**src/rtl/alu_cond_writeback.sv**
```systemverilog
// alu_cond_writeback: condition check, NZCV flag register, skip counter and a
// 2-entry in-order FIFO feeding the register-file writeback port.
module alu_cond_writeback #(
    parameter int W = 16
) (
    input  logic         clk,
    input  logic         reset,
    input  logic         in_valid,
    output logic         in_ready,
    input  logic [W-1:0] alu_out,
    input  logic         co,
    input  logic         ovf,
    input  logic         n,
    input  logic         z,
    input  logic [3:0]   cond,
    input  logic         set_flags,
    input  logic         reg_write,
    input  logic [3:0]   rd,
    output logic         out_valid,
    input  logic         out_ready,
    output logic [W-1:0] wb_data,
    output logic [3:0]   wb_rd,
    output logic         wb_we,
    output logic [3:0]   flags,
    output logic [7:0]   skip_count
);

    localparam int DEPTH = 2;

    logic [3:0]   flags_reg;
    logic [7:0]   skip_reg;
    logic [1:0]   count_reg;
    logic         wr_ptr_reg;
    logic         rd_ptr_reg;
    logic [W-1:0] data_mem [DEPTH];
    logic [3:0]   rd_mem   [DEPTH];
    logic         we_mem   [DEPTH];

    logic cond_pass;
    logic push;
    logic pop;
    logic fn, fz, fc, fv;

    assign {fn, fz, fc, fv} = flags_reg;

    // Evaluate the condition code against the flags register as it stands
    // before this instruction's own update.
    always_comb begin
        cond_pass = 1'b0;
        case (cond)
            4'b0000: cond_pass = fz;
            4'b0001: cond_pass = !fz;
            4'b0010: cond_pass = fc;
            4'b0011: cond_pass = !fc;
            4'b0100: cond_pass = fn;
            4'b0101: cond_pass = !fn;
            4'b0110: cond_pass = fv;
            4'b0111: cond_pass = !fv;
            4'b1000: cond_pass = fc && !fz;
            4'b1001: cond_pass = !fc || fz;
            4'b1010: cond_pass = (fn == fv);
            4'b1011: cond_pass = (fn != fv);
            4'b1100: cond_pass = !fz && (fn == fv);
            4'b1101: cond_pass = fz || (fn != fv);
            4'b1110: cond_pass = 1'b1;
            default: cond_pass = 1'b0;
        endcase
    end

    // Full FIFO blocks input even if the head is being consumed this cycle.
    assign in_ready  = (count_reg != 2'd2);
    assign out_valid = (count_reg != 2'd0);
    assign push      = in_valid && in_ready;
    assign pop       = out_valid && out_ready;

    assign wb_data    = data_mem[rd_ptr_reg];
    assign wb_rd      = rd_mem[rd_ptr_reg];
    assign wb_we      = out_valid && we_mem[rd_ptr_reg];
    assign flags      = flags_reg;
    assign skip_count = skip_reg;

    // Flag register: only a passing flag-setting instruction updates it.
    always_ff @(posedge clk or posedge reset) begin
        if (reset) begin
            flags_reg <= 4'b0000;
        end else if (push && cond_pass && set_flags) begin
            flags_reg <= {n, z, co, ovf};
        end
    end

    // Saturating count of accepted instructions whose condition failed.
    always_ff @(posedge clk or posedge reset) begin
        if (reset) begin
            skip_reg <= 8'd0;
        end else if (push && !cond_pass && (skip_reg != 8'hFF)) begin
            skip_reg <= skip_reg + 8'd1;
        end
    end

    // FIFO pointers and occupancy; simultaneous push and pop keeps the count.
    always_ff @(posedge clk or posedge reset) begin
        if (reset) begin
            count_reg  <= 2'd0;
            wr_ptr_reg <= 1'b0;
            rd_ptr_reg <= 1'b0;
        end else begin
            if (push) wr_ptr_reg <= !wr_ptr_reg;
            if (pop)  rd_ptr_reg <= !rd_ptr_reg;
            case ({push, pop})
                2'b10:   count_reg <= count_reg + 2'd1;
                2'b01:   count_reg <= count_reg - 2'd1;
                default: count_reg <= count_reg;
            endcase
        end
    end

    // Per-entry storage; failed instructions are stored with we cleared so
    // program order through writeback is preserved.
    for (genvar gi = 0; gi < DEPTH; gi++) begin : g_entry
        always_ff @(posedge clk or posedge reset) begin
            if (reset) begin
                data_mem[gi] <= '0;
                rd_mem[gi]   <= 4'd0;
                we_mem[gi]   <= 1'b0;
            end else if (push && (wr_ptr_reg == 1'(gi))) begin
                data_mem[gi] <= alu_out;
                rd_mem[gi]   <= rd;
                we_mem[gi]   <= reg_write && cond_pass;
            end
        end
    end

endmodule

```
**config.mk**
```make
export PLATFORM = ihp-sg13g2
export DESIGN_NAME = alu_cond_writeback
export DESIGN_NICKNAME = d
export VERILOG_FILES = /design/src/rtl/alu_cond_writeback.sv
export SDC_FILE = /design/constraint.sdc
export NUM_CORES = 1
export LEC_CHECK = 0
export BUFFER_PORTS_ARGS = -buffer_cell sg13g2_buf_4
export CORE_MARGIN = 30
export CORE_UTILIZATION = 44
export CTS_CLUSTER_SIZE = 5
export DETAILED_ROUTE_END_ITERATION = 8
export PLACE_DENSITY = 0.69
export SYNTH_ARGS = -nofsm -noshare
export SYNTH_HDL_FRONTEND = slang
export SYNTH_SLANG_ARGS = --single-unit
```
**constraint.sdc**
```tcl
create_clock -name clk -period 1.75 [get_ports clk]
set_input_delay 0.175 -clock clk [delete_from_list [all_inputs] [get_ports clk]]
set_output_delay 0.175 -clock clk [all_outputs]
set_load 0.03 [all_outputs]
```
Word-level counts from Yosys, hierarchy flattened:

Index checks and enable logic that the tools add are counted.

* divide/modulo/power cells: 0
* add/sub/neg operators: 3
* mux-type cells: 11
* multiply operators: 0
* equality and inequality tests: 20
* magnitude comparators: 1
* reductions and logical operators: 24
* shift-type cells: 0
* bitwise gates (word level): 2

Operators by type and width (count)
* $mux W16: 3
* $eq A4 B4 Y1 const B: 7
* $eq A4 B3 Y1 const B: 4
* $pmux W1 S15: 1
* $logic_and A1 B1 Y1: 12
* $mux W4: 3
* $add A8 B1 Y8 const B: 1
* $eq A4 B2 Y1 const B: 2
* $ne A8 B8 Y1 const B: 1
* $logic_not A1 Y1: 7
* $eq A4 B1 Y1 const B: 1
* $logic_not A4 Y1: 1
* $pmux W2 S2: 1
* $reduce_bool A2 Y1: 2
* $mux W1: 3
* $add A2 B1 Y2 const B: 1
* $eq A2 B1 Y1 const B: 1
* $eq A2 B2 Y1 const B: 1
* $ge A2 B2 Y1 const B: 1
* $logic_or A1 B1 Y1: 2
* $ne A2 B2 Y1 const B: 1
* $not A1 Y2: 1
* $sub A2 B1 Y2 const B: 1
* $eq A1 B1 Y1: 1
* other kinds (2): 2

* bits in registers: 58
* ROM bits: 0
* logic and storage cells: 72
* output and inout bits: 35
* RAM bits: 0
* memories: 0
* bits in latches: 0

Depth between registers and ports, before layout:

Gate-level depths: netlist (run 1).

* depth in word-level cells: 6
* gate-level depth with buffers: 8
* mapped depth without buffers: 6

Worst setup path before layout (run 1):

No wires, ideal clock.

* path kind: register to register
* start: register flags_reg[0] (netlist: flags[0])
* end: register skip_reg[6] (netlist: skip_count[6])
* slack: 0.387 ns
* cell stages (with the launch flop): 8
* arrival: 1.240 ns
* period minus slack after synthesis: 1.363 ns
* required time: 1.627 ns
* cells stage by stage: dfrbpq_1 > xnor2_1 > mux2_1 > a21o_1 > nand4_1 > buf_4 > nor4_2 > mux2_1

* longest elaborated chain between the ends: 6

Ends and longest elaborated chain
* from (decl): line 30 `logic [3:0] flags_reg;`
* from (signal assigned): line 87 `flags_reg <= {n, z, co, ovf};`
* $ne A1 B1 Y1 / $eq A1 B1 Y1 (equally long branches)
* $logic_or A1 B1 Y1 / $logic_and A1 B1 Y1 (equally long branches): line 64, 63
* $pmux W1 S15 (*): line 50 `case (cond)`
* $logic_not A1 Y1 (*): line 95 `end else if (push && !cond_pass && (skip_reg != 8'hFF)) begin`
* $logic_and A1 B1 Y1 (*) (2 in a row): line 95
* to (signal assigned): line 96 `skip_reg <= skip_reg + 8'd1;`
* to (decl): line 31 `logic [7:0] skip_reg;`

Every way passes the cells marked *; elsewhere a longest branch is shown, timed or not.
A chain may end at the register's enable or synchronous reset.

Final worst setup path (run 1):

* start: register rd_ptr_reg
* end: output wb_data[7]

* longest elaborated chain between the ends: 4

Ends and longest elaborated chain
* from (decl): line 34 `logic rd_ptr_reg;`
* from (signal assigned): line 108 `if (pop) rd_ptr_reg <= !rd_ptr_reg;`
* $not A1 Y2 (implied by the code): line 76 `assign wb_data = data_mem[rd_ptr_reg];`
* $mux W16 (implied by the code) (3 in a row): line 76
* to (decl): line 21 `output logic [W-1:0] wb_data,`

Every way passes these cells. The select of a mux whose other input is x is not followed.

==> flow_summary.yaml, run 1 <==
outcome:
  status: "complete, but fails checks"
  violations: "fanout limit"
place:
  io_buffers: 68
  pre_cts_ws_ns: 0.305
  gp_congestion: 0.527
  place_area_um2: 6120
  dp_hpwl_um: 7660
sta:
  setup_viol: 0
  fin_crit_ns: 1.42
  slew_headroom_pct: 88.9
  fin_crit_sh_pct: 81.0
  tns_ns: 0
  rsz0062_at_grt: "no"
  drv_slew: 0
  maxClockFrequency_ghz: 0.705
  worst_slew_pin_slew_ns: 0.278
  finClkSkew_ns: 0.00277
  fin_ws_ns: 0.332
  finalHoldViolations: 0
  fanout_violations: 1
routing:
  metal2_length_um: 4950
  routed_via_density: 5.74
  wl_metal4_um: 13
  routed-via-count: 1867
  routedWlPerCell_um: 29.5
  first_pass_iters: 4
  wirelength_um: 9590
  drc: 0
  drtIter0Drc: 77
  route.metal3.wl_um: 4630
  ant_nets: 0
  top_layer_used: "Metal4"
clock_network:
  postCtsSetupBuffers: 0
  clk_path_buf_depth: 2
  clk_latency_ns: 0.32
  cts_max_level: 4
  cts-root-buf: "buf_4"
  clkTransAtPathRegs_ns: 0.03
  cts_sinks: 58
  cts_hold_buf: 0
  numCtsBuffers: 17
  cts_tree: "done"
  cts_resized: 0
floorplan:
  die_w_um: 168
  tapCellCount: 0
  rows: 28
  io_pins: 69
  core_area_um2: 11400
  die_h_um: 168
  initial_core_util_pct: 44.9
  die_area_um2: 28200
cells_and_area:
  fin_area_um2: 6550
  fillers: 588
  antenna_cells: 0
  nets: 355
  largest_reg_flops: 32
  area_growth_pct: 28.0
  layout-drive-gt1-share_pct: 27.4
  largest-register: "data_mem"
global_route:
  antenna_found_initial: 0
  grt_remaining_overflow: 0
  track_usage_pct: 4.80
  grt_pass1_vias: 2117
  grt_max_degree: 17
  grt_pass1_wl_um: 14700
logic_synthesis:
  synthFlopType: "dfrbpq_1"
  synth_cell_types: 27
  syn_avg_cell_area_um2: 22.8
  netlist_instances: 224
  yosysSeqAreaShare_pct: 55.6
  synth_top_area_share_pct: 55.6
  yosys-top-cells-count: "mux2_1, dfrbpq_1, nand2_1"
  netlist_area_um2: 5110
  synth_area_leaders: "dfrbpq_1, mux2_1, xnor2_1"
  syn_nets: 258
  synthMostInstantiatedCell: "mux2_1"
  yosysWarningCount: 1
  ys_seq_elements: 58
  synth_area_leader_cell: "dfrbpq_1"
worst_setup_path:
  crit_path_cell_trace: "buf_1, mux2_1, buf_4"
  critPathLaunchType: "register"
  path_buf_inv: 2
  arrival_ns: 1.24
  required_ns: 1.57
  end_kind: "primary output"
  crit_family: "buffers and inverters"
  crit_type: "register to primary output"
  crit_path_max_incr_delay_ns: 0.31
  cp_max_fo: 8
  crit_path_top_delay_cell: "dfrbpq_1"
min_path:
  hold_path.class: "input pin to register"
run:
  maxCapViolCount: 0
power:
  p_leak_uw: 0.355
  p_per_area_nw_per_um2: 949
  vdd_drop_max_mv: 7.13
through the flow:
step	utilization, %	hold WS [ns]	power [uW]	instances
3_3_place_gp	53.8	0.275	5190	302
2_1_floorplan	-	0.256	4330	224
3_5_place_dp	53.8	0.276	5210	302
5_1_grt	57.5	0.00880	6520	325
6_report	57.5	0.0373	6210	325
4_1_cts	57.5	0.0275	6310	325
final timing paths:
path / startpoint / to / slack, ns / depth (start not counted)
setup / recovery: rd_ptr_reg / wb_data[7] / 0.33 / 3
hold / removal: out_ready / count_reg[1] / 0.04 / 2
setup reg to reg: flags[0] / skip_count[3] / 0.38 / 7
hold reg to reg: we_mem[1] / we_mem[1] / 0.28 / 2
max in group asynchronous: reset / data_mem[18] / 1.04 / 4
min in group asynchronous: reset / data_mem[12] / 0.23 / 2
area by class of cell:
| class | count | area [um2] | share of cell area [%] |
|---|---|---|---|
| repair buffers | 88 | 1130 | 17.3 |
| multi-input cells | 151 | 2120 | 32.4 |
| clock buffers | 17 | 392 | 5.99 |
| inverters | 5 | 27.2 | 0.416 |
| clock inverters | 6 | 32.7 | 0.499 |
| flip-flops and latches | 58 | 2840 | 43.4 |
where the power goes:
part	internal, uW	switching [uW]
clock	696	377
sequential	2650	279
combinational	1210	997
total	4560	1650
layout by cell type, fill, tap and decap left out, drive strengths merged:
| cell | count |
|---|---|
| a22oi | 1 |
| xnor2 | 8 |
| nand3b | 3 |
| mux2 | 72 |
| a21oi | 3 |
| and4 | 1 |
| nand3 | 8 |
| inv | 11 |
| and2 | 4 |
| xor2 | 6 |
| a221oi | 1 |
| nor3 | 3 |
| buf | 105 |
| nor2 | 9 |
| a21o | 2 |
| nand2b | 4 |
| nor2b | 4 |
| dfrbpq | 58 |
| nand2 | 10 |
| nand4 | 3 |
| nor4 | 2 |
| o21ai | 6 |
| or2 | 1 |
layer usage:
metal   GRT usage (%)  vias to the layer above
Metal5              0                        -
Metal4              0                        0
Metal3           8.28                        6
Metal2           11.2                      823
Metal1              -                     1038
worst register-to-register path: stages (launching register included):
cell and delay [ns]:
dfrbpq_1 0.27, xnor2_1 0.13, mux2_1 0.15, a21o_1 0.12, nand4_1 0.18, buf_1 0.17, nand3b_1 0.14, xnor2_1 0.10
kinds of logic (layout without fill, tap and decap cells):
kind of cell | count (synthesis) | in the layout | synth area share (%)
AOI/OAI and AO/OA | 13 | 13 | 2.59
muxes | 72 | 72 | 25.6
DFF | 58 | 58 | 55.6
and+or+nand+nor | 52 | 52 | 9.26
buffers and inverters | 15 | 116 | 2.98
xor gates and xnor gates | 14 | 14 | 3.97
(Power assumes the default switching activity.)
==> run 2, diff against run 1 <==
clock period = 1.4 ns   (was 1.75 ns; I/O delays follow)
==> run 2 against run 1 <==
The flow still finishes with violations (fanout limit); utilization up 4.4 points; critical path type is now register to register; largest cell class unchanged; combinational power up 30%; first-iteration DRC count up 2.6%; clock-buffer cell count unchanged; sequential share of layout area down 3.0 points; worst hold slack worse by 0.018 ns.
==> flow_summary.yaml, run 2 (synthesized netlist as in run 1, its figures left out) <==
clock_network:
  cts_sinks: 58
  numCtsBuffers: 17
  cts-root-buf: "buf_4"
  clk_path_buf_depth: 2
  clkTransAtPathRegs_ns: 0.03
  clk_latency_ns: 0.33
  cts_max_level: 4
  cts_tree: "done"
worst_setup_path:
  crit_family: "simple AND/OR/NAND/NOR gates"
  crit_type: "register to register"
  crit_path_top_delay_cell: "nand4_1"
  r2r_cells: 6
  critPathLaunchType: "register"
  crit_top_cell: "mux2_1"
  cp_max_fo: 2
  reg2reg_from: "flags[2]"
  end_kind: "register"
  crit_path_max_incr_delay_ns: 0.23
  path_buf_inv: 0
  rr_endpoint: "skip_count[6]"
  required_ns: 1.61
  arrival_ns: 1.58
  r2r_slack_ns: 0.03
  crit_path_cell_trace: "mux2_1, xor2_1, a221oi_1, nand4_1, nor4_2, mux2_1"
routing:
  routedWlPerCell_um: 28.7
  routed_via_density: 5.62
  drc: 0
  wirelength_um: 10200
  routed-via-count: 2006
  ant_nets: 0
  drtIter0Drc: 79
  first_pass_iters: 4
sta:
  fin_crit_ns: 1.37
  fanout_violations: 1
  tns_ns: 0
  maxClockFrequency_ghz: 0.729
  finClkSkew_ns: 0.00288
  fin_crit_sh_pct: 98.0
  slew_headroom_pct: 90.8
  setup_viol: 0
  finalHoldViolations: 0
  drv_slew: 0
  worst_slew_pin_slew_ns: 0.232
power:
  p_sw_share_pct: 26.7
  p_leak_uw: 0.335
  p_int_uw: 5790
  clkPwrFrac_pct: 17.1
  p_switching_uw: 2110
  power.total_uw: 7900
  p_seq_share_pct: 46.4
  vdd_drop_max_mv: 6.96
  p_per_area_nw_per_um2: 1120
  combPwrFrac_pct: 36.5
min_path:
  hold_path.class: "input pin to register"
  min-delay-start: "reg_write"
  hold_end: "we_mem[0]"
  holdPathStages: 3
place:
  dp_hpwl_um: 7830
  gp_congestion: 0.528
  place_area_um2: 6200
  io_buffers: 68
cells_and_area:
  multi_input_area_um2: 2120
  antenna_cells: 0
  nets: 387
  layout-drive-gt1-share_pct: 30.3
  fin_area_um2: 7050
  ff_latch_area_um2: 2850
  largest-register: "data_mem"
  fillers: 552
  area_growth_pct: 37.9
  utilization_pct: 62.0
  final_cell_mix: "mux2_1, buf_4, dfrbpq_1, dlygate4sd3_1, buf_8"
  largest_reg_flops: 32
floorplan:
  core_area_um2: 11400
  die_h_um: 168
  initial_core_util_pct: 44.9
  die_w_um: 168
  rows: 28
  tapCellCount: 0
  die_area_um2: 28200
  io_pins: 69
outcome:
  status: "complete, but fails checks"
  violations: "fanout limit"
global_route:
  antenna_found_initial: 0
  grt_max_degree: 17
  grt_pass1_vias: 2255
  track_usage_pct: 5.04
  grt_pass1_wl_um: 15700
  grt_remaining_overflow: 0
run:
  maxCapViolCount: 0
## run 2: changes by cell type in the layout (fill, tap and decap cells not counted), sizes merged
cell,change
buf,+8
dlygate4sd3,+24
## run 2: cell type report
type,instances,area share [%]
clock buffer,17,5.56
timing repair buffer,120,23.1
sequential,58,40.4
inverter,5,0.386
clock inverter,6,0.463
multi-input combinational,151,30.1
## run 2: worst max path at each step
stage	start	to	slack (ns)	cells after the start
6_report	flags[2]	skip_count[6]	0.03	6
5_1_grt	flags[0]	skip_count[6]	-0.01	6
4_1_cts	flags[3]	skip_count[0]	0.02	7
3_5_place_dp	cond[1]	skip_count[0]	-0.02	8
3_3_place_gp	cond[1]	skip_count[0]	0.008	8
2_1_floorplan	reset	count_reg[0]	0.04	1
## run 2: what timing repair did
item,CTS,global route
resized for setup,0,8
setup buffers,0,3
hold buffers,17,7
setup endpoints to repair,0,29
endpoints found under the hold margin,22,11
## run 2: layer usage
layer   vias up  track usage [%]  wire [um]
Metal5        -                0          0
Metal4        0                0         49
Metal3       12             8.38       4700
Metal2      894             12.2       5480
Metal1     1100                -          -
## run 2: per-stage QoR
stage          cells  hold WS [ns]  setup slack [ns]
2_1_floorplan    224         0.221            0.0351
3_3_place_gp     307         0.274           0.00754
3_5_place_dp     307         0.279           -0.0219
4_1_cts          347      0.000425            0.0215
5_1_grt          357       0.00476           -0.0104
6_report         357        0.0198            0.0276
## run 2: power groups by stage
stage	clock network, uW	registers, uW	logic [uW]
after floorplan	0	3700	1710
after detailed placement	0	3690	2870
final	1350	3670	2880
after CTS	1380	3660	2920
after global routing	1450	3750	3110
after global placement	0	3670	2860
## run 2: worst min-delay path, stage by stage
cell and delay, ns:
buf_4 0.06, nand2_1 0.05, o21ai_1 0.06
==> run 3, diff against run 2 <==
RECOVER_POWER = 100   (was default)
==> run 3 against run 2 <==
The flow still finishes with violations (fanout limit); worst hold slack got worse by 0.0037 ns; sequential share of layout area rose by 1.4 points; total power fell by 3.8%; via count rose by 0.95%; register-to-register slack barely moved; non-clock buffer count did not move; global-route usage did not move; design area fell by 3.4%; sequential power barely moved; sequential cell count did not move; cell count did not move.
==> flow_summary.yaml, run 3 (synthesized netlist as in run 1, its figures left out) <==
sta:
  drv_slew: 0
  maxClockFrequency_ghz: 0.731
  fin_crit_sh_pct: 97.7
  fanout_violations: 1
  whs_ns: 0.0161
  slew_headroom_pct: 90.6
  fin_ws_ns: 0.0319
  finalHoldViolations: 0
  finClkSkew_ns: 0.00343
  worst_slew_pin_slew_ns: 0.237
  fin_crit_ns: 1.37
  setup_viol: 0
power:
  p_seq_share_pct: 48.2
  clkPwrFrac_pct: 17.8
  p_sw_share_pct: 27.6
  vdd_drop_max_mv: 7.12
  p_leak_uw: 0.340
  p_per_area_nw_per_um2: 1110
  p_int_uw: 5500
  combPwrFrac_pct: 34.0
  p_switching_uw: 2090
cells_and_area:
  largest_reg_flops: 32
  multi_input_area_um2: 2120
  nets: 387
  final_cell_mix: "mux2_1, dfrbpq_1, buf_1, buf_4, dlygate4sd3_1"
  instances_no_fill: 357
  area_growth_pct: 33.3
  ff_latch_area_um2: 2850
  largest-register: "data_mem"
  antenna_cells: 0
  fillers: 579
  layout_commonest_cell: "mux2_1"
  layout-drive-gt1-share_pct: 20.7
worst_setup_path:
  crit_path_cell_trace: "mux2_1, xor2_1, a221oi_1, nand4_1, nor4_2, mux2_1"
  crit_family: "simple AND/OR/NAND/NOR gates"
  end_kind: "register"
  cp_max_fo: 2
  crit_path_top_delay_cell: "nand4_1"
  arrival_ns: 1.58
  crit_path_max_incr_delay_ns: 0.22
  critPathLaunchType: "register"
  crit_top_cell: "mux2_1"
  crit_type: "register to register"
  path_buf_inv: 0
  required_ns: 1.61
clock_network:
  cts_max_level: 4
  cts_tree: "done"
  clkTransAtPathRegs_ns: 0.03
  clk_path_buf_depth: 2
  clk_latency_ns: 0.33
  cts-root-buf: "buf_4"
  numCtsBuffers: 17
  cts_sinks: 58
floorplan:
  die_area_um2: 28200
  tapCellCount: 0
  die_w_um: 168
  die_h_um: 168
  rows: 28
  initial_core_util_pct: 44.9
  core_area_um2: 11400
  io_pins: 69
outcome:
  violations: "fanout limit"
  status: "complete, but fails checks"
routing:
  routedWlPerCell_um: 28.7
  ant_nets: 0
  routed_via_density: 5.67
  drtIter0Drc: 87
  routed-via-count: 2025
  first_pass_iters: 4
  wirelength_um: 10200
  drc: 0
global_route:
  grt_pass1_vias: 2255
  grt_max_degree: 17
  antenna_found_initial: 0
  grt_pass1_wl_um: 15700
  track_usage_pct: 5.04
  grt_remaining_overflow: 0
run:
  maxCapViolCount: 0
min_path:
  hold_path.class: "input pin to register"
place:
  place_inst: 307
  pre_cts_ws_ns: -0.0219
  io_buffers: 68
  dp_hpwl_um: 7830
  gp_congestion: 0.528
[run 3: changes by cell type in the layout (fill, tap and decap cells not counted), sizes merged]
cell and change:
dlygate4sd2 +1, buf -1
[run 3: worst paths after layout]
kind	start	endpoint	slack [ns]	depth (start not counted)
setup reg to reg	flags[2]	skip_count[6]	0.03	6
max in group asynchronous	reset	data_mem[0]	0.58	4
min in group asynchronous	reset	data_mem[28]	0.31	2
hold / removal	reg_write	we_mem[1]	0.02	3
setup / recovery	flags[2]	skip_count[6]	0.03	6
hold reg to reg	we_mem[1]	we_mem[1]	0.29	2
[run 3: power by group through the flow]
stage | Combinational [uW] | Sequential [uW] | Clock, uW
floorplan | 1710 | 3700 | 0
global placement | 2860 | 3670 | 0
detailed placement | 2870 | 3690 | 0
CTS | 2920 | 3660 | 1380
global route | 2790 | 3740 | 1450
finish | 2580 | 3660 | 1350
[run 3: per-stage QoR]
stage | setup TNS (ns) | instance area [um2] | total power, uW | util (%)
3_5_place_dp | -0.0262 | 6200 | 6560 | 54.4
2_1_floorplan | 0 | 5110 | 5410 | -
3_3_place_gp | 0 | 6200 | 6520 | 54.4
5_1_grt | -0.0171 | 6810 | 7990 | 59.9
4_1_cts | 0 | 6900 | 7970 | 60.6
6_report | 0 | 6810 | 7600 | 59.9
[run 3: area by class of cell]
class | instances | share of cell area [%]
sequential | 58 | 41.8
clock buffer | 17 | 5.75
timing repair buffer | 120 | 20.4
inverter | 5 | 0.399
multi-input combinational | 151 | 31.2
clock inverter | 6 | 0.479
[run 3: routing by layer]
layer	share of wire (%)	up-vias	GRT usage (%)	wire, um
Metal4	0.26	0	0	27
Metal3	47	10	8.38	4770
Metal2	53	915	12.2	5440
Metal5	0	-	0	0
Metal1	-	1100	-	-
[run 3: repair_timing]
item,in CTS,in global routing
hold buffers,17,7
gates resized for setup,0,8
setup buffers,0,3
hold endpoints to repair,22,11
endpoints found under the setup margin,0,29
[run 3: tightest hold or removal path, stage by stage]
cell     delay, ns
buf_4         0.06
nand2_1       0.05
o21ai_1       0.06
